`src/rtl/matrix_key_scan_pkg.sv`:
```
// Shared game keypad definitions: debounce states, game key codes and
// default timing constants for the 50 MHz keypad scanner.
package matrix_key_scan_pkg;

  typedef enum logic [1:0] {
    RELEASED,
    PRESS_DEB,
    PRESSED,
    RELEASE_DEB
  } key_state_e;

  localparam logic [3:0] KEY_START = 4'd0;
  localparam logic [3:0] KEY_UP    = 4'd1;
  localparam logic [3:0] KEY_LEFT  = 4'd4;
  localparam logic [3:0] KEY_RIGHT = 4'd6;
  localparam logic [3:0] KEY_DOWN  = 4'd9;

  // 1 ms row slot at 50 MHz
  localparam int SCAN_CYCLES_DEF    = 50000;
  localparam int DEBOUNCE_SCANS_DEF = 8;
  localparam int REPEAT_SCANS_DEF   = 250;

  function automatic logic [3:0] key_code_of(
    input logic [1:0] row,
    input logic [1:0] col
  );
    return {row, col};
  endfunction

endpackage

```
`src/rtl/key_debounce_fsm.sv`:
```
// Frame-level debounce of the keypad candidate; emits press events.
// Ports: Clk_50mhz, Rst (sync, high), Eval strobe, Cand/Cand_valid in;
// Key_code, Key_valid (1-cycle pulse), Key_held out.
// KEY_REPEAT_EN adds auto-repeat every REPEAT_SCANS frames while held.
module key_debounce_fsm
  import matrix_key_scan_pkg::*;
#(
  parameter int DEBOUNCE_SCANS = DEBOUNCE_SCANS_DEF,
  parameter int REPEAT_SCANS   = REPEAT_SCANS_DEF
) (
  input  logic       Clk_50mhz,
  input  logic       Rst,
  input  logic       Eval,
  input  logic       Cand_valid,
  input  logic [3:0] Cand,
  output logic [3:0] Key_code,
  output logic       Key_valid,
  output logic       Key_held
);

  if (DEBOUNCE_SCANS < 1 || DEBOUNCE_SCANS > 255) begin : g_bad_deb
    $error("DEBOUNCE_SCANS must be 1..255");
  end
  if (REPEAT_SCANS < 1) begin : g_bad_rpt
    $error("REPEAT_SCANS must be at least 1");
  end

  localparam int CW = $clog2(DEBOUNCE_SCANS + 1);
  localparam logic [CW-1:0] DEB_LAST = CW'(DEBOUNCE_SCANS);
  localparam bit DEB_ONE = (DEBOUNCE_SCANS == 1);

  key_state_e    state_q, state_d;
  logic [CW-1:0] cnt_q, cnt_d;
  logic [3:0]    key_q, key_d;
  logic          same;
  logic          fire;

`ifdef KEY_REPEAT_EN
  localparam int RW = $clog2(REPEAT_SCANS + 1);
  localparam logic [RW-1:0] RPT_M1 = RW'(REPEAT_SCANS - 1);
  logic [RW-1:0] rpt_q, rpt_d;
`endif

  assign same = Cand_valid && (Cand == key_q);

  always_ff @(posedge Clk_50mhz) begin
    if (Rst) begin
      state_q   <= RELEASED;
      cnt_q     <= '0;
      key_q     <= '0;
      Key_code  <= '0;
      Key_valid <= 1'b0;
`ifdef KEY_REPEAT_EN
      rpt_q     <= '0;
`endif
    end else begin
      state_q   <= state_d;
      cnt_q     <= cnt_d;
      key_q     <= key_d;
      Key_valid <= fire;
      if (fire) Key_code <= key_d;
`ifdef KEY_REPEAT_EN
      rpt_q     <= rpt_d;
`endif
    end
  end

  always_comb begin
    state_d = state_q;
    cnt_d   = cnt_q;
    key_d   = key_q;
    if (Eval) begin
      unique case (state_q)
        RELEASED: begin
          if (Cand_valid) begin
            key_d   = Cand;
            cnt_d   = CW'(1);
            state_d = DEB_ONE ? PRESSED : PRESS_DEB;
          end
        end
        PRESS_DEB: begin
          if (!Cand_valid) begin
            state_d = RELEASED;
            cnt_d   = '0;
          end else if (same) begin
            cnt_d = cnt_q + CW'(1);
            if (cnt_d == DEB_LAST) state_d = PRESSED;
          end else begin
            key_d = Cand;
            cnt_d = CW'(1);
          end
        end
        PRESSED: begin
          if (!same) begin
            cnt_d   = CW'(1);
            state_d = DEB_ONE ? RELEASED : RELEASE_DEB;
          end
        end
        RELEASE_DEB: begin
          if (same) begin
            state_d = PRESSED;
            cnt_d   = '0;
          end else begin
            cnt_d = cnt_q + CW'(1);
            if (cnt_d == DEB_LAST) state_d = RELEASED;
          end
        end
        default: state_d = RELEASED;
      endcase
    end
  end

`ifdef KEY_REPEAT_EN
  // Counts only while staying PRESSED; wraps when a repeat fires.
  always_comb begin
    rpt_d = rpt_q;
    if (Eval) begin
      if (state_q == PRESSED && state_d == PRESSED && rpt_q != RPT_M1)
        rpt_d = rpt_q + RW'(1);
      else
        rpt_d = '0;
    end
  end
`endif

  always_comb begin
    fire     = 1'b0;
    Key_held = (state_q == PRESSED) || (state_q == RELEASE_DEB);
    if (Eval && state_d == PRESSED) begin
      // Returning from RELEASE_DEB is the same press: no new event.
      if (state_q == RELEASED || state_q == PRESS_DEB) fire = 1'b1;
`ifdef KEY_REPEAT_EN
      if (state_q == PRESSED && rpt_q == RPT_M1) fire = 1'b1;
`endif
    end
  end

endmodule

```
`src/rtl/matrix_key_scan.sv`:
```
// 4x4 active-low keypad scanner: row drive, column sync, frame evaluation.
// Ports: Clk_50mhz, Rst (sync, high), Key_col in; Key_row, Key_code,
// Key_valid, Key_held out. Optional auto-repeat via KEY_REPEAT_EN.
module matrix_key_scan
  import matrix_key_scan_pkg::*;
#(
  parameter int SCAN_CYCLES    = SCAN_CYCLES_DEF,
  parameter int DEBOUNCE_SCANS = DEBOUNCE_SCANS_DEF,
  parameter int REPEAT_SCANS   = REPEAT_SCANS_DEF
) (
  input  logic       Clk_50mhz,
  input  logic       Rst,
  input  logic [3:0] Key_col,
  output logic [3:0] Key_row,
  output logic [3:0] Key_code,
  output logic       Key_valid,
  output logic       Key_held
);

  if (SCAN_CYCLES < 4) begin : g_bad_scan
    $error("SCAN_CYCLES must be at least 4");
  end

  localparam int SW = $clog2(SCAN_CYCLES);
  localparam logic [SW-1:0] SLOT_LAST = SW'(SCAN_CYCLES - 1);

  logic [3:0]    col_meta, col_sync;
  logic [SW-1:0] slot_q;
  logic [1:0]    row_q;
  logic [3:0]    frame_q [4];
  logic          eval_q;
  logic          slot_end;
  logic [4:0]    n_low;
  logic [3:0]    cand;
  logic          cand_valid;

  assign slot_end = (slot_q == SLOT_LAST);
  assign Key_row  = ~(4'b0001 << row_q);

  always_ff @(posedge Clk_50mhz) begin
    if (Rst) begin
      col_meta <= 4'hF;
      col_sync <= 4'hF;
      slot_q   <= '0;
      row_q    <= '0;
      eval_q   <= 1'b0;
      for (int r = 0; r < 4; r++) frame_q[r] <= 4'hF;
    end else begin
      col_meta <= Key_col;
      col_sync <= col_meta;
      // EVAL is the cycle right after the row-3 sample lands.
      eval_q   <= slot_end && (row_q == 2'd3);
      if (slot_end) begin
        slot_q         <= '0;
        frame_q[row_q] <= col_sync;
        row_q          <= row_q + 2'd1;
      end else begin
        slot_q <= slot_q + SW'(1);
      end
    end
  end

  // Exactly one low bit in the frame is a key; more is ghosting.
  always_comb begin
    n_low = '0;
    cand  = '0;
    for (int r = 0; r < 4; r++) begin
      for (int c = 0; c < 4; c++) begin
        if (!frame_q[r][c]) begin
          n_low = n_low + 5'd1;
          cand  = key_code_of(2'(r), 2'(c));
        end
      end
    end
    cand_valid = (n_low == 5'd1);
  end

  key_debounce_fsm #(
    .DEBOUNCE_SCANS(DEBOUNCE_SCANS),
    .REPEAT_SCANS  (REPEAT_SCANS)
  ) u_deb (
    .Clk_50mhz (Clk_50mhz),
    .Rst       (Rst),
    .Eval      (eval_q),
    .Cand_valid(cand_valid),
    .Cand      (cand),
    .Key_code  (Key_code),
    .Key_valid (Key_valid),
    .Key_held  (Key_held)
  );

endmodule

```
`config.mk`:
```
export PLATFORM = ihp-sg13g2
export DESIGN_NAME = matrix_key_scan
export DESIGN_NICKNAME = d
export VERILOG_FILES = /design/src/rtl/matrix_key_scan_pkg.sv /design/src/rtl/key_debounce_fsm.sv /design/src/rtl/matrix_key_scan.sv
export SDC_FILE = /design/constraint.sdc
export NUM_CORES = 1
export LEC_CHECK = 0
export ABC_CLOCK_PERIOD_IN_PS = 2070
export CAP_MARGIN = 10
export CORE_UTILIZATION = 58
export DETAILED_ROUTE_END_ITERATION = 12
export DONT_BUFFER_PORTS = 1
export HOLD_SLACK_MARGIN = 0.05
export PLACE_DENSITY = 0.82
export SETUP_SLACK_MARGIN = 0.5
export SLEW_MARGIN = 20
export SYNTH_ARGS = -nofsm -noshare
export SYNTH_HDL_FRONTEND = slang
export SYNTH_SLANG_ARGS = --single-unit
```
`constraint.sdc`:
```
create_clock -name Clk_50mhz -period 2.07 [get_ports Clk_50mhz]
set_input_delay 0.1035 -clock Clk_50mhz [delete_from_list [all_inputs] [get_ports Clk_50mhz]]
set_output_delay 0.1035 -clock Clk_50mhz [all_outputs]
set_load 0.02 [all_outputs]
```
`ihp-sg13g2_excerpts/config.mk`:
```
# Excerpt of ihp-sg13g2/config.mk
# A value set with ?= is a default, which the design's own settings replace.
export DONT_USE_CELLS += \
sg13g2_lgcp_1 \
sg13g2_sighold \
sg13g2_slgcp_1 \
sg13g2_dfrbp_2
export MIN_ROUTING_LAYER    ?= Metal2
export MAX_ROUTING_LAYER    ?= Metal5
```
`ihp-sg13g2_excerpts/tech.lef`:
```
# Excerpt of ihp-sg13g2/lef/sg13g2_tech.lef
LAYER Metal1
  TYPE ROUTING ;
  DIRECTION HORIZONTAL ;
  PITCH 0.42 ;
  WIDTH 0.16 ;
END Metal1
LAYER Metal2
  TYPE ROUTING ;
  DIRECTION VERTICAL ;
  PITCH 0.48 ;
  WIDTH 0.20 ;
END Metal2
LAYER Metal3
  TYPE ROUTING ;
  DIRECTION HORIZONTAL ;
  PITCH 0.42 ;
  WIDTH 0.20 ;
END Metal3
LAYER Metal4
  TYPE ROUTING ;
  DIRECTION VERTICAL ;
  PITCH 0.48 ;
  WIDTH 0.20 ;
END Metal4
LAYER Metal5
  TYPE ROUTING ;
  DIRECTION HORIZONTAL ;
  PITCH 0.42 ;
  WIDTH 0.20 ;
END Metal5
# Excerpt of ihp-sg13g2/lef/sg13g2_stdcell.lef
SITE CoreSite
  CLASS CORE ;
  SIZE 0.48 BY 3.78 ;
END CoreSite
```
`ihp-sg13g2_excerpts/setRC.tcl`:
```
# Excerpt of ihp-sg13g2/setRC.tcl
# kohm/um and pF/um, for estimates until the routed wires are extracted.
set_layer_rc -layer Metal2 -resistance 2.53519E-03 -capacitance 1.69121E-04
set_layer_rc -layer Metal3 -resistance 1.54329E-03 -capacitance 1.82832E-04
set_layer_rc -layer Metal4 -resistance 6.31424E-04 -capacitance 1.66454E-04
set_layer_rc -layer Metal5 -resistance 6.84051E-04 -capacitance 8.57431E-05
set_wire_rc -signal -resistance 2.07259E-03 -capacitance 1.73072E-04
set_wire_rc -clock -resistance 2.48603E-03 -capacitance 1.44812E-04
```
`ihp-sg13g2_excerpts/cells.lib`:
```
/* An excerpt, not the whole library; the values are those that the flow read. Cells: for some kinds
   of gate, the type with the most total area after synthesis of run 1. It also covers part of the
   worst setup path after layout of run 1. Delay tables are given for some arcs of that path. Where
   several tables fit an arc's edges, the slowest sets its delay; tables that set no delay on this
   path are left out. Further tables are examples, with their first few index points only. Other
   cells, attributes and tables are omitted. */
/* ihp-sg13g2/lib/sg13g2_stdcell_typ_1p20V_25C.lib */
library (sg13g2_stdcell_typ_1p20V_25C) {
  delay_model : table_lookup;
  capacitive_load_unit (1,pf);
  leakage_power_unit : "1pW";
  time_unit : "1ns";
  voltage_unit : "1V";
  input_threshold_pct_fall : 50;
  input_threshold_pct_rise : 50;
  nom_temperature : 25;
  nom_voltage : 1.2;
  output_threshold_pct_fall : 50;
  output_threshold_pct_rise : 50;
  slew_lower_threshold_pct_fall : 20;
  slew_lower_threshold_pct_rise : 20;
  slew_upper_threshold_pct_fall : 80;
  slew_upper_threshold_pct_rise : 80;
  operating_conditions (sg13g2_stdcell_typ_1p20V_25C) {
    process : 1;
    temperature : 25;
    voltage : 1.2;
  }
  power_lut_template (POWER_7x7ds1) {
    variable_1 : input_transition_time;
    variable_2 : total_output_net_capacitance;
  }
  lu_table_template (TIMING_DELAY_7x7ds1) {
    variable_1 : input_net_transition;
    variable_2 : total_output_net_capacitance;
  }
  power_lut_template (passive_POWER_7x1ds1) {
    variable_1 : input_transition_time;
  }
  cell (sg13g2_dfrbpq_1) {
    area : 48.9888;
    cell_leakage_power : 510.516;
    pin (Q) {
      direction : "output";
      function : "IQ";
    }
    pin (CLK) {
      direction : "input";
      capacitance : 0.00276968;
      internal_power () {
        rise_power (passive_POWER_7x1ds1) {
          index_1 ("0.0186, 0.0966, 0.174");
          values ( \
            "0.0110468, 0.0106605, 0.0106869" \
          );
        }
      }
    }
    pin (D) {
      direction : "input";
      capacitance : 0.00141962;
    }
    pin (RESET_B) {
      direction : "input";
      capacitance : 0.00508666;
    }
    ff (IQ,IQN) {
      clear : "RESET_B'";
      clocked_on : "CLK";
      next_state : "D";
    }
  }
  cell (sg13g2_mux2_1) {
    area : 18.144;
    cell_leakage_power : 246.339;
    pin (X) {
      direction : "output";
      function : "(!S*A0)+(S*A1)";
      internal_power () {
        related_pin : "S";
        rise_power (POWER_7x7ds1) {
          index_1 ("0.0186, 0.0966, 0.174");
          index_2 ("0.001, 0.0234");
          values ( \
            "0.00907677, 0.00945737", \
            "0.00898543, 0.00934673", \
            "0.00895423, 0.00924473" \
          );
        }
      }
    }
    pin (A0) {
      direction : "input";
      capacitance : 0.00278055;
    }
    pin (A1) {
      direction : "input";
      capacitance : 0.00288461;
    }
    pin (S) {
      direction : "input";
      capacitance : 0.00505031;
    }
  }
  cell (sg13g2_mux2_2) {
    area : 19.9584;
    pin (X) {
      direction : "output";
      function : "(!S*A0)+(S*A1)";
      timing () {
        related_pin : "S";
        timing_sense : negative_unate;
        timing_type : combinational;
        when : "(A0 * !A1)";
        cell_fall (TIMING_DELAY_7x7ds1) {
          index_1 ("0.0186, 0.0966, 0.174, 0.3294, 0.6408, 1.263, 2.5074");
          index_2 ("0.001, 0.0468, 0.078, 0.1296, 0.216, 0.36, 0.6");
          values ( \
            "0.15996, 0.238554, 0.27659, 0.335951, 0.43254, 0.592519, 0.858846", \
            "0.193317, 0.272163, 0.310003, 0.369416, 0.466192, 0.626262, 0.892759", \
            "0.214624, 0.293276, 0.331283, 0.390525, 0.48729, 0.647503, 0.913652", \
            "0.245266, 0.323874, 0.36169, 0.42102, 0.517797, 0.677954, 0.944068", \
            "0.28999, 0.36845, 0.406695, 0.465923, 0.56268, 0.722743, 0.98889", \
            "0.352524, 0.431608, 0.469421, 0.528779, 0.62552, 0.785975, 1.05203", \
            "0.437078, 0.517357, 0.555379, 0.61486, 0.71183, 0.872073, 1.13843" \
          );
        }
      }
    }
    pin (A0) {
      direction : "input";
      capacitance : 0.00277208;
    }
    pin (A1) {
      direction : "input";
      capacitance : 0.00287527;
    }
    pin (S) {
      direction : "input";
      capacitance : 0.00504218;
    }
  }
  cell (sg13g2_nand2_1) {
    area : 7.2576;
    cell_leakage_power : 81.2456;
    pin (Y) {
      direction : "output";
      function : "!(A*B)";
    }
    pin (A) {
      direction : "input";
      capacitance : 0.00288593;
    }
    pin (B) {
      direction : "input";
      capacitance : 0.00297812;
    }
  }
  cell (sg13g2_o21ai_1) {
    area : 9.072;
    pin (Y) {
      direction : "output";
      function : "!((A1+A2)*B1)";
      timing () {
        related_pin : "A2";
        timing_sense : negative_unate;
        timing_type : combinational;
        cell_rise (TIMING_DELAY_7x7ds1) {
          index_1 ("0.0186, 0.0966, 0.174, 0.3294, 0.6408, 1.263, 2.5074");
          index_2 ("0.001, 0.0234, 0.039, 0.0648, 0.108, 0.18, 0.3");
          values ( \
            "0.0584838, 0.216364, 0.323736, 0.501108, 0.797254, 1.29094, 2.11355", \
            "0.0878974, 0.251992, 0.359716, 0.537206, 0.834034, 1.32767, 2.1505", \
            "0.108542, 0.286795, 0.394957, 0.572486, 0.869307, 1.3633, 2.186", \
            "0.138326, 0.351492, 0.466028, 0.646014, 0.942668, 1.43697, 2.25916", \
            "0.182284, 0.454787, 0.590403, 0.787454, 1.09313, 1.58775, 2.4096", \
            "0.246029, 0.602823, 0.773941, 1.01491, 1.36082, 1.8818, 2.7062", \
            "0.341258, 0.812032, 1.03885, 1.34698, 1.78162, 2.39048, 3.28783" \
          );
        }
      }
    }
    pin (A1) {
      direction : "input";
      capacitance : 0.00337155;
    }
    pin (A2) {
      direction : "input";
      capacitance : 0.0033406;
    }
    pin (B1) {
      direction : "input";
      capacitance : 0.00320963;
    }
  }
  cell (sg13g2_or2_1) {
    area : 9.072;
    cell_leakage_power : 114.895;
    pin (X) {
      direction : "output";
      function : "(A+B)";
    }
    pin (A) {
      direction : "input";
      capacitance : 0.00246875;
    }
    pin (B) {
      direction : "input";
      capacitance : 0.00229712;
    }
  }
  cell (sg13g2_xnor2_1) {
    area : 14.5152;
    cell_leakage_power : 194.767;
    pin (Y) {
      direction : "output";
      function : "!(A^B)";
      timing () {
        related_pin : "A";
        timing_sense : non_unate;
        timing_type : combinational;
        cell_rise (TIMING_DELAY_7x7ds1) {
          index_1 ("0.0186, 0.0966, 0.174, 0.3294, 0.6408, 1.263, 2.5074");
          index_2 ("0.001, 0.0234, 0.039, 0.0648, 0.108, 0.18, 0.3");
          values ( \
            "0.0543961, 0.186415, 0.276347, 0.425112, 0.673708, 1.0878, 1.77715", \
            "0.0819378, 0.218583, 0.308879, 0.457737, 0.706543, 1.12047, 1.81123", \
            "0.0990472, 0.246367, 0.337443, 0.486359, 0.735361, 1.15033, 1.8393", \
            "0.12188, 0.295512, 0.392438, 0.544284, 0.793939, 1.20834, 1.89846", \
            "0.150674, 0.374493, 0.486539, 0.652652, 0.911142, 1.32857, 2.01918", \
            "0.186094, 0.487448, 0.627663, 0.825129, 1.11529, 1.55645, 2.25615", \
            "0.232454, 0.638056, 0.827124, 1.08221, 1.43543, 1.94333, 2.70026" \
          );
        }
      }
    }
    pin (A) {
      direction : "input";
      capacitance : 0.00562179;
    }
    pin (B) {
      direction : "input";
      capacitance : 0.00508831;
    }
  }
}
```
Word level (Yosys, flattened, before mapping)
Memory sizes are Yosys's and may differ from the RTL's.
Index checks and enable logic that the tools add are counted.
{"block": "op_classes", "addsub": 18, "n_eq_ne": 11, "shifts": 1, "n_mux": 61, "n_bitwise": 1, "n_reduce_logical": 9}
{"cell": "4-bit 2-to-1 mux", "count": 24}
{"cell": "5-bit by 1-bit adder with 5-bit output (second input constant)", "count": 15}
{"cell": "5-bit 2-to-1 mux", "count": 15}
{"cell": "2-bit 2-to-1 mux", "count": 9}
{"cell": "16-bit by 1-bit adder with 16-bit output (second input constant)", "count": 1}
{"cell": "16-bit == test (second input constant)", "count": 1}
{"cell": "4-bit one-hot mux with 4 select lines", "count": 1}
{"cell": "1-bit 2-to-1 mux", "count": 10}
{"cell": "2-bit == test (second input constant)", "count": 4}
{"cell": "2-bit one-hot mux with 4 select lines", "count": 1}
{"cell": "4-bit one-hot mux with 2 select lines", "count": 1}
{"cell": "5-bit by 1-bit == test with 1-bit output (second input constant)", "count": 1}
{"cell": "4-bit by 1-bit adder with 4-bit output (second input constant)", "count": 1}
{"cell": "4-bit == test", "count": 1}
{"cell": "4-bit == test (second input constant)", "count": 1}
{"cell": "4-bit NOT", "count": 1}
{"cell": "4-bit OR reduction", "count": 1}
{"cell": "1-bit by 2-bit left shift with 4-bit output (first input constant)", "count": 1}
{"cell": "1-bit logical AND", "count": 3}
{"cell": "3-bit AND reduction", "count": 1}
{"cell": "2-bit by 1-bit adder with 2-bit output (second input constant)", "count": 1}
{"cell": "2-bit by 1-bit == test with 1-bit output (second input constant)", "count": 1}
{"cell": "2-bit logical NOT", "count": 1}
{"cell": "1-bit logical OR", "count": 2}
{"cell": "3 further kinds", "count": 3}
{"block": "word_totals", "register_bits": 42, "mem_bits_rw": 16, "input_bits": 6, "output_inout_bits": 10, "wordCells": 112, "mem_count": 1}
{"memory": "frame_q", "words": 4, "word_bits": 4, "rd": 4, "rd_ports_with_merged_regs": 0, "write_ports": 4, "line_no": "matrix_key_scan.sv:30", "source": "logic [3:0] frame_q [4];"}

Logic depth before layout (Yosys ltp)
Gate-level depths: netlist of run 1.
An unclocked memory read counts as a cell.
{"block": "depth", "ltp_word": 41, "ltp_mapped": 12}

Modules after synthesis
A second synthesis of run 1 with hierarchy kept.
{"block": "hier_totals", "cells_unflattened": 323, "hier_area_um2": 5573.7}
{"mod": "matrix_key_scan", "instances": 1, "cells_per_inst": 230, "area_each_um2": 4060.6, "seq_area_each_um2": 2106.5}
{"mod": "key_debounce_fsm", "instances": 1, "cells_per_inst": 93, "area_each_um2": 1513.1, "seq_area_each_um2": 734.8}

Worst setup path before layout of run 1
Ideal clock, no wire load.
{"block": "synth_timing", "path_kind": "register to register", "startpoint": "mem frame_q[0][2]", "endpoint": "reg u_deb.cnt_q[1]", "arrival_ps": 1653, "required_time_ps": 1953, "path_slack_ps": 301, "path_stages_with_launch": 12, "path_buffers": 1, "synth_period_minus_slack_ps": 1769, "cell_sequence": "dfrbpq_1 > xnor2_1 > xnor2_1 > xnor2_1 > xnor2_1 > mux2_1 > mux2_1 > and3_1 > buf_2 > mux2_1 > nor4_1 > a21o_1"}
{"element": "start: declaration", "line_no": "matrix_key_scan.sv:30"}
{"element": "end signal: assignment", "line_no": "key_debounce_fsm.sv:58", "source": "cnt_q <= cnt_d;"}
{"element": "end: declaration", "line_no": "key_debounce_fsm.sv:33", "source": "logic [CW-1:0] cnt_q, cnt_d;"}

Cells and area after synthesis of run 1, for the excerpt's cell types
{"lib_cell": "dfrbpq_1", "count": 58, "total_area_um2": 2841.4}
{"lib_cell": "mux2_1", "count": 21, "total_area_um2": 381.0}
{"lib_cell": "xnor2_1", "count": 20, "total_area_um2": 290.3}
{"lib_cell": "nand2_1", "count": 38, "total_area_um2": 275.8}
{"lib_cell": "or2_1", "count": 29, "total_area_um2": 263.1}
{"lib_cell": "o21ai_1", "count": 21, "total_area_um2": 190.5}
{"lib_cell": "other types (25)", "count": 159, "total_area_um2": 1516.7}
{"lib_cell": "all cells", "count": 346, "total_area_um2": 5758.8}

Worst setup path after layout of run 1, arc by arc
Loads are pin plus wire capacitance. Wire resistance can move a delay away from a plain table lookup.
{"block": "layout_path_start", "path_kind": "register to register", "launch_clock_arrival_ns": 0.3314}
{"lib_cell": "dfrbpq_2", "arc": "CLK->Q", "edges": "rise->rise", "wire_delay_in_ns": 0.0000, "in_slew_ns": 0.0312, "fanout": 3, "load_cap_pF": 0.0174, "arc_delay_ns": 0.1991, "out_arrival_ns": 0.5305}
{"lib_cell": "xnor2_1", "arc": "A->Y", "edges": "rise->rise", "wire_delay_in_ns": 0.0003, "in_slew_ns": 0.0480, "fanout": 1, "load_cap_pF": 0.0098, "arc_delay_ns": 0.1170, "out_arrival_ns": 0.6478}
{"lib_cell": "xnor2_1", "arc": "A->Y", "edges": "rise->rise", "wire_delay_in_ns": 0.0002, "in_slew_ns": 0.1090, "fanout": 1, "load_cap_pF": 0.0101, "arc_delay_ns": 0.1408, "out_arrival_ns": 0.7888}
{"lib_cell": "xnor2_1", "arc": "A->Y", "edges": "rise->rise", "wire_delay_in_ns": 0.0002, "in_slew_ns": 0.1152, "fanout": 3, "load_cap_pF": 0.0142, "arc_delay_ns": 0.1682, "out_arrival_ns": 0.9572}
{"lib_cell": "xnor2_1", "arc": "B->Y", "edges": "rise->rise", "wire_delay_in_ns": 0.0001, "in_slew_ns": 0.1492, "fanout": 2, "load_cap_pF": 0.0113, "arc_delay_ns": 0.1576, "out_arrival_ns": 1.1149}
{"lib_cell": "mux2_1", "arc": "S->X", "edges": "rise->fall", "wire_delay_in_ns": 0.0001, "in_slew_ns": 0.1342, "fanout": 1, "load_cap_pF": 0.0057, "arc_delay_ns": 0.1960, "out_arrival_ns": 1.3111}
{"lib_cell": "mux2_2", "arc": "S->X", "edges": "fall->rise", "wire_delay_in_ns": 0.0000, "in_slew_ns": 0.0417, "fanout": 4, "load_cap_pF": 0.0235, "arc_delay_ns": 0.1756, "out_arrival_ns": 1.4867}
{"lib_cell": "and3_2", "arc": "C->X", "edges": "rise->rise", "wire_delay_in_ns": 0.0002, "in_slew_ns": 0.0669, "fanout": 3, "load_cap_pF": 0.0153, "arc_delay_ns": 0.1714, "out_arrival_ns": 1.6582}
{"lib_cell": "mux2_2", "arc": "S->X", "edges": "rise->fall", "wire_delay_in_ns": 0.0002, "in_slew_ns": 0.0556, "fanout": 4, "load_cap_pF": 0.0195, "arc_delay_ns": 0.2074, "out_arrival_ns": 1.8658}
{"lib_cell": "o21ai_1", "arc": "A2->Y", "edges": "fall->rise", "wire_delay_in_ns": 0.0001, "in_slew_ns": 0.0600, "fanout": 1, "load_cap_pF": 0.0043, "arc_delay_ns": 0.0978, "out_arrival_ns": 1.9637}
{"lib_cell": "a21o_1", "arc": "A2->X", "edges": "rise->rise", "wire_delay_in_ns": 0.0000, "in_slew_ns": 0.0825, "fanout": 1, "load_cap_pF": 0.0025, "arc_delay_ns": 0.1165, "out_arrival_ns": 2.0803}
{"block": "layout_path_end", "arrival_ns": 2.0803, "required_time_ns": 2.2868, "path_slack_ns": 0.2066}

==> metrics.yaml, run 1 <==
cts_buffers: 17
grt_pass1_wl_mm: 15.7
initial_core_util: 0.613
grt_remaining_overflow: 0
setup_viol: 0
place_congestion: 0.499
hold_viol: 0
crit_path_end_kind: "flop"
fin_crit_sh: 0.900
synth_area_mm2: 0.00576
root_buffer: "buf_4"
drc: 0
avgSynthCellArea_um2: 16.6
grt_start_max_net_pins: 46
fin_ws_ns: 0.207
io_buffers: 0
critPathBufInv: 0
synth_cell_types: 31
antenna_found_initial: 0
worstPathArrival_ns: 2.08
grt_pass1_vias: 2656
final_common_cell: "buf_1"
ff2ff_path_depth: 10
required_ns: 2.29
cts_sinks: 58
hold_depth: 4
cp-startpoint: "frame_q[0][2]$_SDFFCE_PN1P_"
start_kind: "flop"
holdCritStartpoint: "Rst"
finalCriticalPeriod_ns: 1.86
cpMostUsedCell: "xnor2_1"
pre_cts_ws_ns: 0.175
p_total_mw: 2.51
crit_family: "XOR/XNOR gates"
dr.pass1.iters: 4
slew-limit-headroom: 0.903
rsz0062_at_grt: "true"
fanout_violations: 1
cp_max_fo: 4
r2r-start: "frame_q[0][2]$_SDFFCE_PN1P_"
clk_path_buf_depth: 2
final_net_count: 494
n_antenna_cell: 0
synth_seq_cells: 58
clk_pin_slew_ns: 0.03
path_cells: "xnor2_1, xnor2_1, xnor2_1, xnor2_1, mux2_1, mux2_2, and3_2, mux2_2, o21ai_1, a21o_1"
critPathMaxStageDelay_ns: 0.21
outcome: "finished, violations left"
multi_input_area_mm2: 0.00285
clock_skew_ns: 0.00622
leakage_nw: 185
drt-total-wl_mm: 10.4
tapCellCount: 0
crit_type: "flop to flop"
syn_inst: 346
slowest_stage: "mux2_2"
cts_tree: "done"
h-tree-depth: 4
syn_to_final_growth_pct: 28.2
power_density_mw_per_mm2: 340
hpwl_mm: 6.48
core_mm2: 0.00939
mostFrequentLayoutCells: "buf_1, tiehi, dfrbpq_1"
first_iter_violations: 169
peakVddDrop_v: 0.00328
yosysWarnings: 1
via_per_inst: 5.81
worst_pin_slew_ns: 0.244
routedWlPerCell_um: 20.9
ys_seq_area_frac: 0.493
violations: "fanout limit"
ioPinCount: 16
grtUsageTotal: 0.0779
row_count: 25
cap_violations: 0
insertion_delay_ns: 0.34
setup_tns_ns: 0
drv_slew: 0
routed-via-count: 2907
regArea_mm2: 0.00286
die_w_um: 135
ant_nets: 0
fill_cells: 347
dieArea_mm2: 0.0181
fmax_ghz: 0.537
worst-path-stages: 10
hold_class: "input pin to flop"
die_h_um: 135
drive_above_1_share: 0.146
-- power breakdown --
part	switching, mW	total (mW)	internal, mW
logic	0.0302	0.0458	0.0156
registers	0.00493	1.48	1.47
clock network	0.351	0.984	0.634
-- tightest hold or removal path, stage by stage --
cell      delay (ns)
nor2_1          0.02
a221oi_1        0.08
buf_2           0.11
o21ai_1         0.05
-- logic make-up after synthesis --
family	Yosys count	synth area share
mux	21	0.0662
other cells	1	0.00126
xor+xnor	30	0.0756
compound gates	48	0.0844
simple gates	165	0.248
flops	58	0.493
buf+inv	23	0.0315
-- layer usage --
metal | routed length (um) | vias up | share of wire | global-route usage
Metal1 | - | 1449 | - | -
Metal2 | 5770 | 1325 | 0.55 | 0.205
Metal3 | 4030 | 123 | 0.39 | 0.113
Metal4 | 592 | 10 | 0.057 | 0.00466
Metal5 | 53 | - | 0.0051 | 0
-- path summary, 6_finish.rpt --
check                                endpoint  slack (ns)
setup / recovery  u_deb.cnt_q[1]$_SDFFE_PP0P_        0.21
hold / removal    u_deb.cnt_q[2]$_SDFFE_PP0P_        0.07
setup reg to reg  u_deb.cnt_q[1]$_SDFFE_PP0P_        0.21
hold reg to reg          slot_q[0]$_SDFF_PP0_        0.26
-- Yosys cell counts --
cell      count  area [um2]
xor2_1       10         145
inv_1        14        76.2
and2_1       11        99.8
nor4_2        1        21.8
and3_1        2        25.4
buf_4         3        43.5
nor2b_1       7        63.5
xnor2_1      20         290
o21ai_1      21         191
a21o_1        6        76.2
nor4_1        4        43.5
a221oi_1      4        58.1
buf_1         4        29.0
nand4_1       7        76.2
nand2b_1     12         109
a21oi_1      13         118
tiehi         1        7.26
buf_2         1        9.07
nand2_1      38         276
nor2_1       35         254
and3_2        1        12.7
nand2b_2      1        14.5
dfrbpq_1     58        2840
or2_1        29         263
buf_8         1        23.6
and4_1        2        29.0
nand2_2       1        10.9
nand3_1       9        81.6
mux2_1       21         381
a22oi_1       4        43.4
nor3_1        5        45.4
-- per-stage QoR --
stage | instances | util | hold WS, ns | cell area [um2]
after floorplan | 403 | - | 0.209 | 6210
after global placement | 402 | 0.655 | 0.178 | 6150
after detailed placement | 402 | 0.655 | 0.178 | 6150
after CTS | 468 | 0.747 | 0.0570 | 7020
after global routing | 500 | 0.786 | 0.0720 | 7380
final | 500 | 0.786 | 0.0743 | 7380
-- registers in the layout, summed over array words and instances (netlist names), 2 cells and up --
name            count
col_meta            4
col_sync            4
frame_q            16
row_q               2
slot_q             16
u_deb.Key_code      4
u_deb.cnt_q         4
u_deb.key_q         4
u_deb.state_q       2
-- layout make-up --
type                       count  share of cell area
timing repair buffer          75              0.0941
tie                           58              0.0570
inverter                      14              0.0106
clock inverter                 6             0.00442
clock buffer                  25              0.0609
sequential                    58               0.387
multi-input combinational    264               0.386
-- timing repair --
item                                    CTS  global route
gates cloned                              0             0
setup buffers                            30            24
gates resized for setup                  15            29
hold buffers                              5             0
endpoints found under the setup margin   39            39
pin swaps                                17            31
endpoints found under the hold margin    47             0
Power figures use the tool's default switching activity.
==> inputs of run 2 (changes only) <==
--- a/config.mk
+++ b/config.mk
@@ -5,7 +5,7 @@
 export SDC_FILE = /design/constraint.sdc
 export NUM_CORES = 1
 export LEC_CHECK = 0
-export ABC_CLOCK_PERIOD_IN_PS = 2070
+export ABC_CLOCK_PERIOD_IN_PS = 1900
 export CAP_MARGIN = 10
 export CORE_UTILIZATION = 58
 export DETAILED_ROUTE_END_ITERATION = 12
==> constraint.sdc (replaced) <==
create_clock -name Clk_50mhz -period 1.9 [get_ports Clk_50mhz]
set_input_delay 0.095 -clock Clk_50mhz [delete_from_list [all_inputs] [get_ports Clk_50mhz]]
set_output_delay 0.095 -clock Clk_50mhz [all_outputs]
set_load 0.02 [all_outputs]
==> run 2 against run 1 <==
The flow still finishes with violations (fanout limit). Clock power rose by 9.8%. Power up 9.3%. Die area stayed put. Highest routed layer is now Metal4. Largest power group unchanged. Maximum frequency is 0.38% higher.
==> metrics.yaml, run 2 (synthesis gave the netlist of run 1 again) <==
outcome: "finished, violations left"
violations: "fanout limit"
insertion_delay_ns: 0.33
dp_cells: 406
crit_path_end_kind: "flop"
grtUsagemetal3: 0.117
rsz0062_at_grt: "true"
place_congestion: 0.486
cts_sinks: 58
routedWlPerCell_um: 20.5
cap_violations: 0
worstPathArrival_ns: 2.07
fanout_violations: 1
cts_buffers: 17
cts_tree: "done"
io_buffers: 0
route.metal3.wl_mm: 4.14
required_ns: 2.11
hold_class: "input pin to flop"
reg.largest.list: "frame_q x16, slot_q x16"
grt_busiest_layer: "Metal2"
drv_slew: 0
grt_start_max_net_pins: 46
critPathBufInv: 0
cp-startpoint: "frame_q[0][2]$_SDFFCE_PN1P_"
p_int_mw: 2.32
dr.pass1.iters: 4
clk_path_buf_depth: 2
routed-via-count: 2853
clock_skew_ns: 0.00474
critPathMaxStageDelay_ns: 0.21
grt_remaining_overflow: 0
ant_nets: 0
initial_core_util: 0.613
via_per_inst: 5.55
fmax_ghz: 0.539
fill_cells: 381
fin_crit_sh: 0.977
dieArea_mm2: 0.0181
die_w_um: 135
die_h_um: 135
n_antenna_cell: 0
core_mm2: 0.00939
hold_viol: 0
grt_use_metal4: 0.00103
pre_cts_ws_ns: 0.0275
holdCritStartpoint: "Rst"
leakage_nw: 169
grtUsageTotal: 0.0789
first_iter_violations: 193
antenna_found_initial: 0
final_cells: 514
h-tree-depth: 4
slowest_stage: "mux2_2"
postLayoutCoreUtil: 0.796
seq_power_share: 0.587
grt_pass1_vias: 2760
power.switching_mw: 0.423
crit_type: "flop to flop"
place_area_mm2: 0.00621
hold-worst-slack_ns: 0.0891
cpMostUsedCell: "xnor2_1"
globalRoutemetal2Util: 0.208
drive_above_1_share: 0.160
peakVddDrop_v: 0.00536
stdcell_area_mm2: 0.00747
pwr-share-clk: 0.394
grt_pass1_wl_mm: 16.1
ioPinCount: 16
final_common_cell: "buf_1"
hpwl_mm: 6.21
path_cells: "xnor2_1, xnor2_1, xnor2_1, xnor2_1, mux2_1, mux2_2, and3_2, mux2_2, o21ai_1, a21o_1"
cp_max_fo: 5
power_density_mw_per_mm2: 367
row_count: 25
pwr-share-comb: 0.019
setup_viol: 0
wl_metal2_mm: 5.91
root_buffer: "buf_4"
fin_ws_ns: 0.0436
drt-total-wl_mm: 10.6
syn_to_final_growth_pct: 29.8
r2r-start: "frame_q[0][2]$_SDFFCE_PN1P_"
sw_frac_of_total: 0.154
start_kind: "flop"
finalCriticalPeriod_ns: 1.86
drc: 0
clk_pin_slew_ns: 0.03
tapCellCount: 0
worst_pin_slew_ns: 0.299
final_net_count: 507
wl_metal4_um: 505
mostFrequentLayoutCells: "buf_1, tiehi, dfrbpq_1"
slew-limit-headroom: 0.881
crit_family: "multiplexers"
run 2: cell types whose count changed in the layout (fill, tap and decap cells not counted), moves of 2 or more:
cell,before,now
buf_2,10,20
buf_1,61,68
buf_8,20,18
nor2_1,29,27
nor2_2,6,8
run 2: worst min-delay path, delay by kind of cell:
family          cells  cell delay, ns
simple gates        1            0.05
compound gates      3            0.22
run 2: path summary, 6_finish.rpt:
| check | cells past startpoint | end | slack (ns) |
|---|---|---|---|
| min reg2reg | 1 | col_sync[2]$_SDFF_PP1_ | 0.28 |
| min | 4 | u_deb.cnt_q[1]$_SDFFE_PP0P_ | 0.09 |
| max reg2reg | 10 | u_deb.cnt_q[1]$_SDFFE_PP0P_ | 0.04 |
| max | 10 | u_deb.cnt_q[1]$_SDFFE_PP0P_ | 0.04 |
run 2: metal layers:
layer   part of all wire  up-vias
Metal4             0.048        0
Metal1                 -     1473
Metal2              0.56     1287
Metal3              0.39       93
Metal5                 0        -
run 2: repair_timing:
| item | 4_1_cts | 5_1_grt |
|---|---|---|
| resized for setup | 18 | 27 |
| setup buffers | 54 | 10 |
| hold endpoints to repair | 47 | 0 |
| hold buffers | 5 | 0 |
| gates cloned | 0 | 0 |
| pin swaps | 28 | 22 |
| endpoints found under the setup margin | 40 | 40 |
run 2: final cells by class:
cell class | count | area, um2 | area share
flip-flops and latches | 58 | 2860 | 0.382
repair buffers | 88 | 767 | 0.103
inverters | 14 | 76.2 | 0.0102
tie cells | 58 | 421 | 0.0563
clock buffers | 26 | 457 | 0.0612
clock inverters | 6 | 32.7 | 0.00437
multi-input cells | 264 | 2860 | 0.383
run 2: power by group through the flow:
| stage | logic (mW) | registers [mW] | clock network (mW) |
|---|---|---|---|
| finish | 0.0512 | 1.61 | 1.08 |
| global route | 0.0579 | 1.61 | 1.16 |
| CTS | 0.0412 | 1.61 | 1.09 |
| detailed placement | 0.0246 | 1.62 | 0 |
| global placement | 0.0241 | 1.62 | 0 |
| floorplan | 0.0299 | 1.62 | 0 |
run 2: per-stage QoR:
step	power [mW]	TNS, ns
floorplan	1.65	0
global placement	1.65	0
detailed placement	1.65	0
CTS	2.74	0
global route	2.82	-0.450
finish	2.74	0
==> inputs of run 3 (changes only) <==
--- a/config.mk
+++ b/config.mk
@@ -12,6 +12,7 @@
 export DONT_BUFFER_PORTS = 1
 export HOLD_SLACK_MARGIN = 0.05
 export PLACE_DENSITY = 0.82
+export RECOVER_POWER = 25
 export SETUP_SLACK_MARGIN = 0.5
 export SLEW_MARGIN = 20
 export SYNTH_ARGS = -nofsm -noshare
==> run 3 against run 2 <==
Register-to-register slack about the same. Final area hardly changed. Sequential cell count did not move. The run still ends with fanout limit unresolved. Clock power about the same. Sequential power is essentially flat. Combinational power barely moved. Non-clock buffer count did not move. Worst hold slack gained 0.0012 ns. Critical path type unchanged. Worst setup slack barely moved. Critical path depth did not move. First-iteration DRC count is 9.8% lower.
==> metrics.yaml, run 3 (synthesis gave the netlist of run 1 again) <==
setup_viol: 0
holdCritStartpoint: "Rst"
drc: 0
grt_pass1_wl_mm: 16.1
crit_type: "flop to flop"
drive_above_1_share: 0.158
hold_class: "input pin to flop"
final_net_count: 507
seq_power_share: 0.587
finalCriticalPeriod_ns: 1.86
grt_pass1_vias: 2760
clk_pin_slew_ns: 0.03
tapCellCount: 0
antenna_found_initial: 0
reg.largest.list: "frame_q x16, slot_q x16"
pwr-share-clk: 0.395
cp_max_fo: 5
slew-limit-headroom: 0.881
dieArea_mm2: 0.0181
peakVddDrop_v: 0.00542
outcome: "finished, violations left"
setup_tns_ns: 0
r2r_slack_ns: 0.04
hpwl_mm: 6.21
r2r-start: "frame_q[0][2]$_SDFFCE_PN1P_"
routed-via-count: 2860
start_kind: "flop"
initial_core_util: 0.613
ant_nets: 0
die_w_um: 135
dr.pass1.iters: 4
cap_violations: 0
cts_sinks: 58
mostFrequentLayoutCells: "buf_1, tiehi, dfrbpq_1"
root_buffer: "buf_4"
h-tree-depth: 4
fmax_ghz: 0.539
grtUsageTotal: 0.0789
ioPinCount: 16
ff2ff_path_depth: 10
crit_path_end_kind: "flop"
hold-worst-slack_ns: 0.0902
power.switching_mw: 0.424
p_int_mw: 2.32
leakage_nw: 170
final_common_cell: "buf_1"
clk_path_buf_depth: 2
row_count: 25
pwr-share-comb: 0.019
cts_tree: "done"
first_iter_violations: 174
hold_depth: 4
core_mm2: 0.00939
worstPathArrival_ns: 2.07
io_buffers: 0
insertion_delay_ns: 0.33
reg2reg_to: "u_deb.cnt_q[1]$_SDFFE_PP0P_"
drt-total-wl_mm: 10.5
power_density_mw_per_mm2: 367
hold_viol: 0
grt_start_max_net_pins: 46
clock_skew_ns: 0.00485
fill_cells: 381
postLayoutCoreUtil: 0.795
hold_end: "u_deb.cnt_q[1]$_SDFFE_PP0P_"
routedWlPerCell_um: 20.5
syn_to_final_growth_pct: 29.6
grt_remaining_overflow: 0
sw_frac_of_total: 0.155
rsz0062_at_grt: "true"
n_antenna_cell: 0
place_congestion: 0.486
violations: "fanout limit"
die_h_um: 135
drv_slew: 0
via_per_inst: 5.56
fin_crit_sh: 0.977
required_ns: 2.11
fanout_violations: 1
worst_pin_slew_ns: 0.299
cts_buffers: 17
[run 3: per-stage QoR]
| step | std cells | instance area (um2) | power [mW] | setup WS (ns) |
|---|---|---|---|---|
| after floorplan | 403 | 6240 | 1.65 | 0.156 |
| after global placement | 406 | 6210 | 1.65 | 0.116 |
| after detailed placement | 406 | 6210 | 1.65 | 0.0275 |
| after CTS | 497 | 7260 | 2.74 | 0.0908 |
| after global routing | 514 | 7470 | 2.82 | -0.0718 |
| final | 514 | 7470 | 2.74 | 0.0437 |
[run 3: how the worst max path moves through the flow]
stage                                     start                             end  slack [ns]
finish              frame_q[0][2]$_SDFFCE_PN1P_     u_deb.cnt_q[1]$_SDFFE_PP0P_        0.04
global route        frame_q[0][2]$_SDFFCE_PN1P_     u_deb.cnt_q[3]$_SDFFE_PP0P_       -0.07
CTS                 frame_q[0][3]$_SDFFCE_PN1P_     u_deb.cnt_q[1]$_SDFFE_PP0P_        0.09
detailed placement  frame_q[0][3]$_SDFFCE_PN1P_     u_deb.cnt_q[1]$_SDFFE_PP0P_        0.03
global placement    frame_q[0][2]$_SDFFCE_PN1P_  u_deb.Key_code[3]$_SDFFE_PP0P_        0.12
floorplan           frame_q[0][2]$_SDFFCE_PN1P_     u_deb.cnt_q[1]$_SDFFE_PP0P_        0.16
[run 3: critical path, cell delays in order, from the launching register on]
cell and delay [ns]:
dfrbpq_2 0.19, xnor2_1 0.10, xnor2_1 0.12, xnor2_1 0.18, xnor2_1 0.15, mux2_1 0.19, mux2_2 0.17, and3_2 0.18
mux2_2 0.21, o21ai_1 0.12, a21o_1 0.13
[run 3: cell type report]
type                       count  area [um2]  area share
tie                           58         421      0.0564
multi-input combinational    264        2860       0.383
timing repair buffer          88         760       0.102
clock inverter                 6        32.7     0.00437
inverter                      14        76.2      0.0102
clock buffer                  26         457      0.0612
sequential                    58        2860       0.383
[run 3: timing repair]
item,in CTS,in global routing
hold buffers,5,0
gates resized for setup,18,27
pin swaps,28,22
hold endpoints to repair,47,0
endpoints found under the setup margin,40,40
setup buffers,54,10
[run 3: layer usage]
| layer | routed length, um | up-vias | GRT usage |
|---|---|---|---|
| Metal1 | - | 1474 | - |
| Metal2 | 5880 | 1293 | 0.208 |
| Metal3 | 4130 | 93 | 0.117 |
| Metal4 | 520 | 0 | 0.00103 |
| Metal5 | 0 | - | 0 |
[run 3: power groups by stage]
stage	Combinational, mW	Sequential (mW)	Clock [mW]
floorplan	0.0299	1.62	0
global placement	0.0241	1.62	0
detailed placement	0.0246	1.62	0
CTS	0.0412	1.61	1.09
global route	0.0578	1.61	1.16
finish	0.0511	1.61	1.08
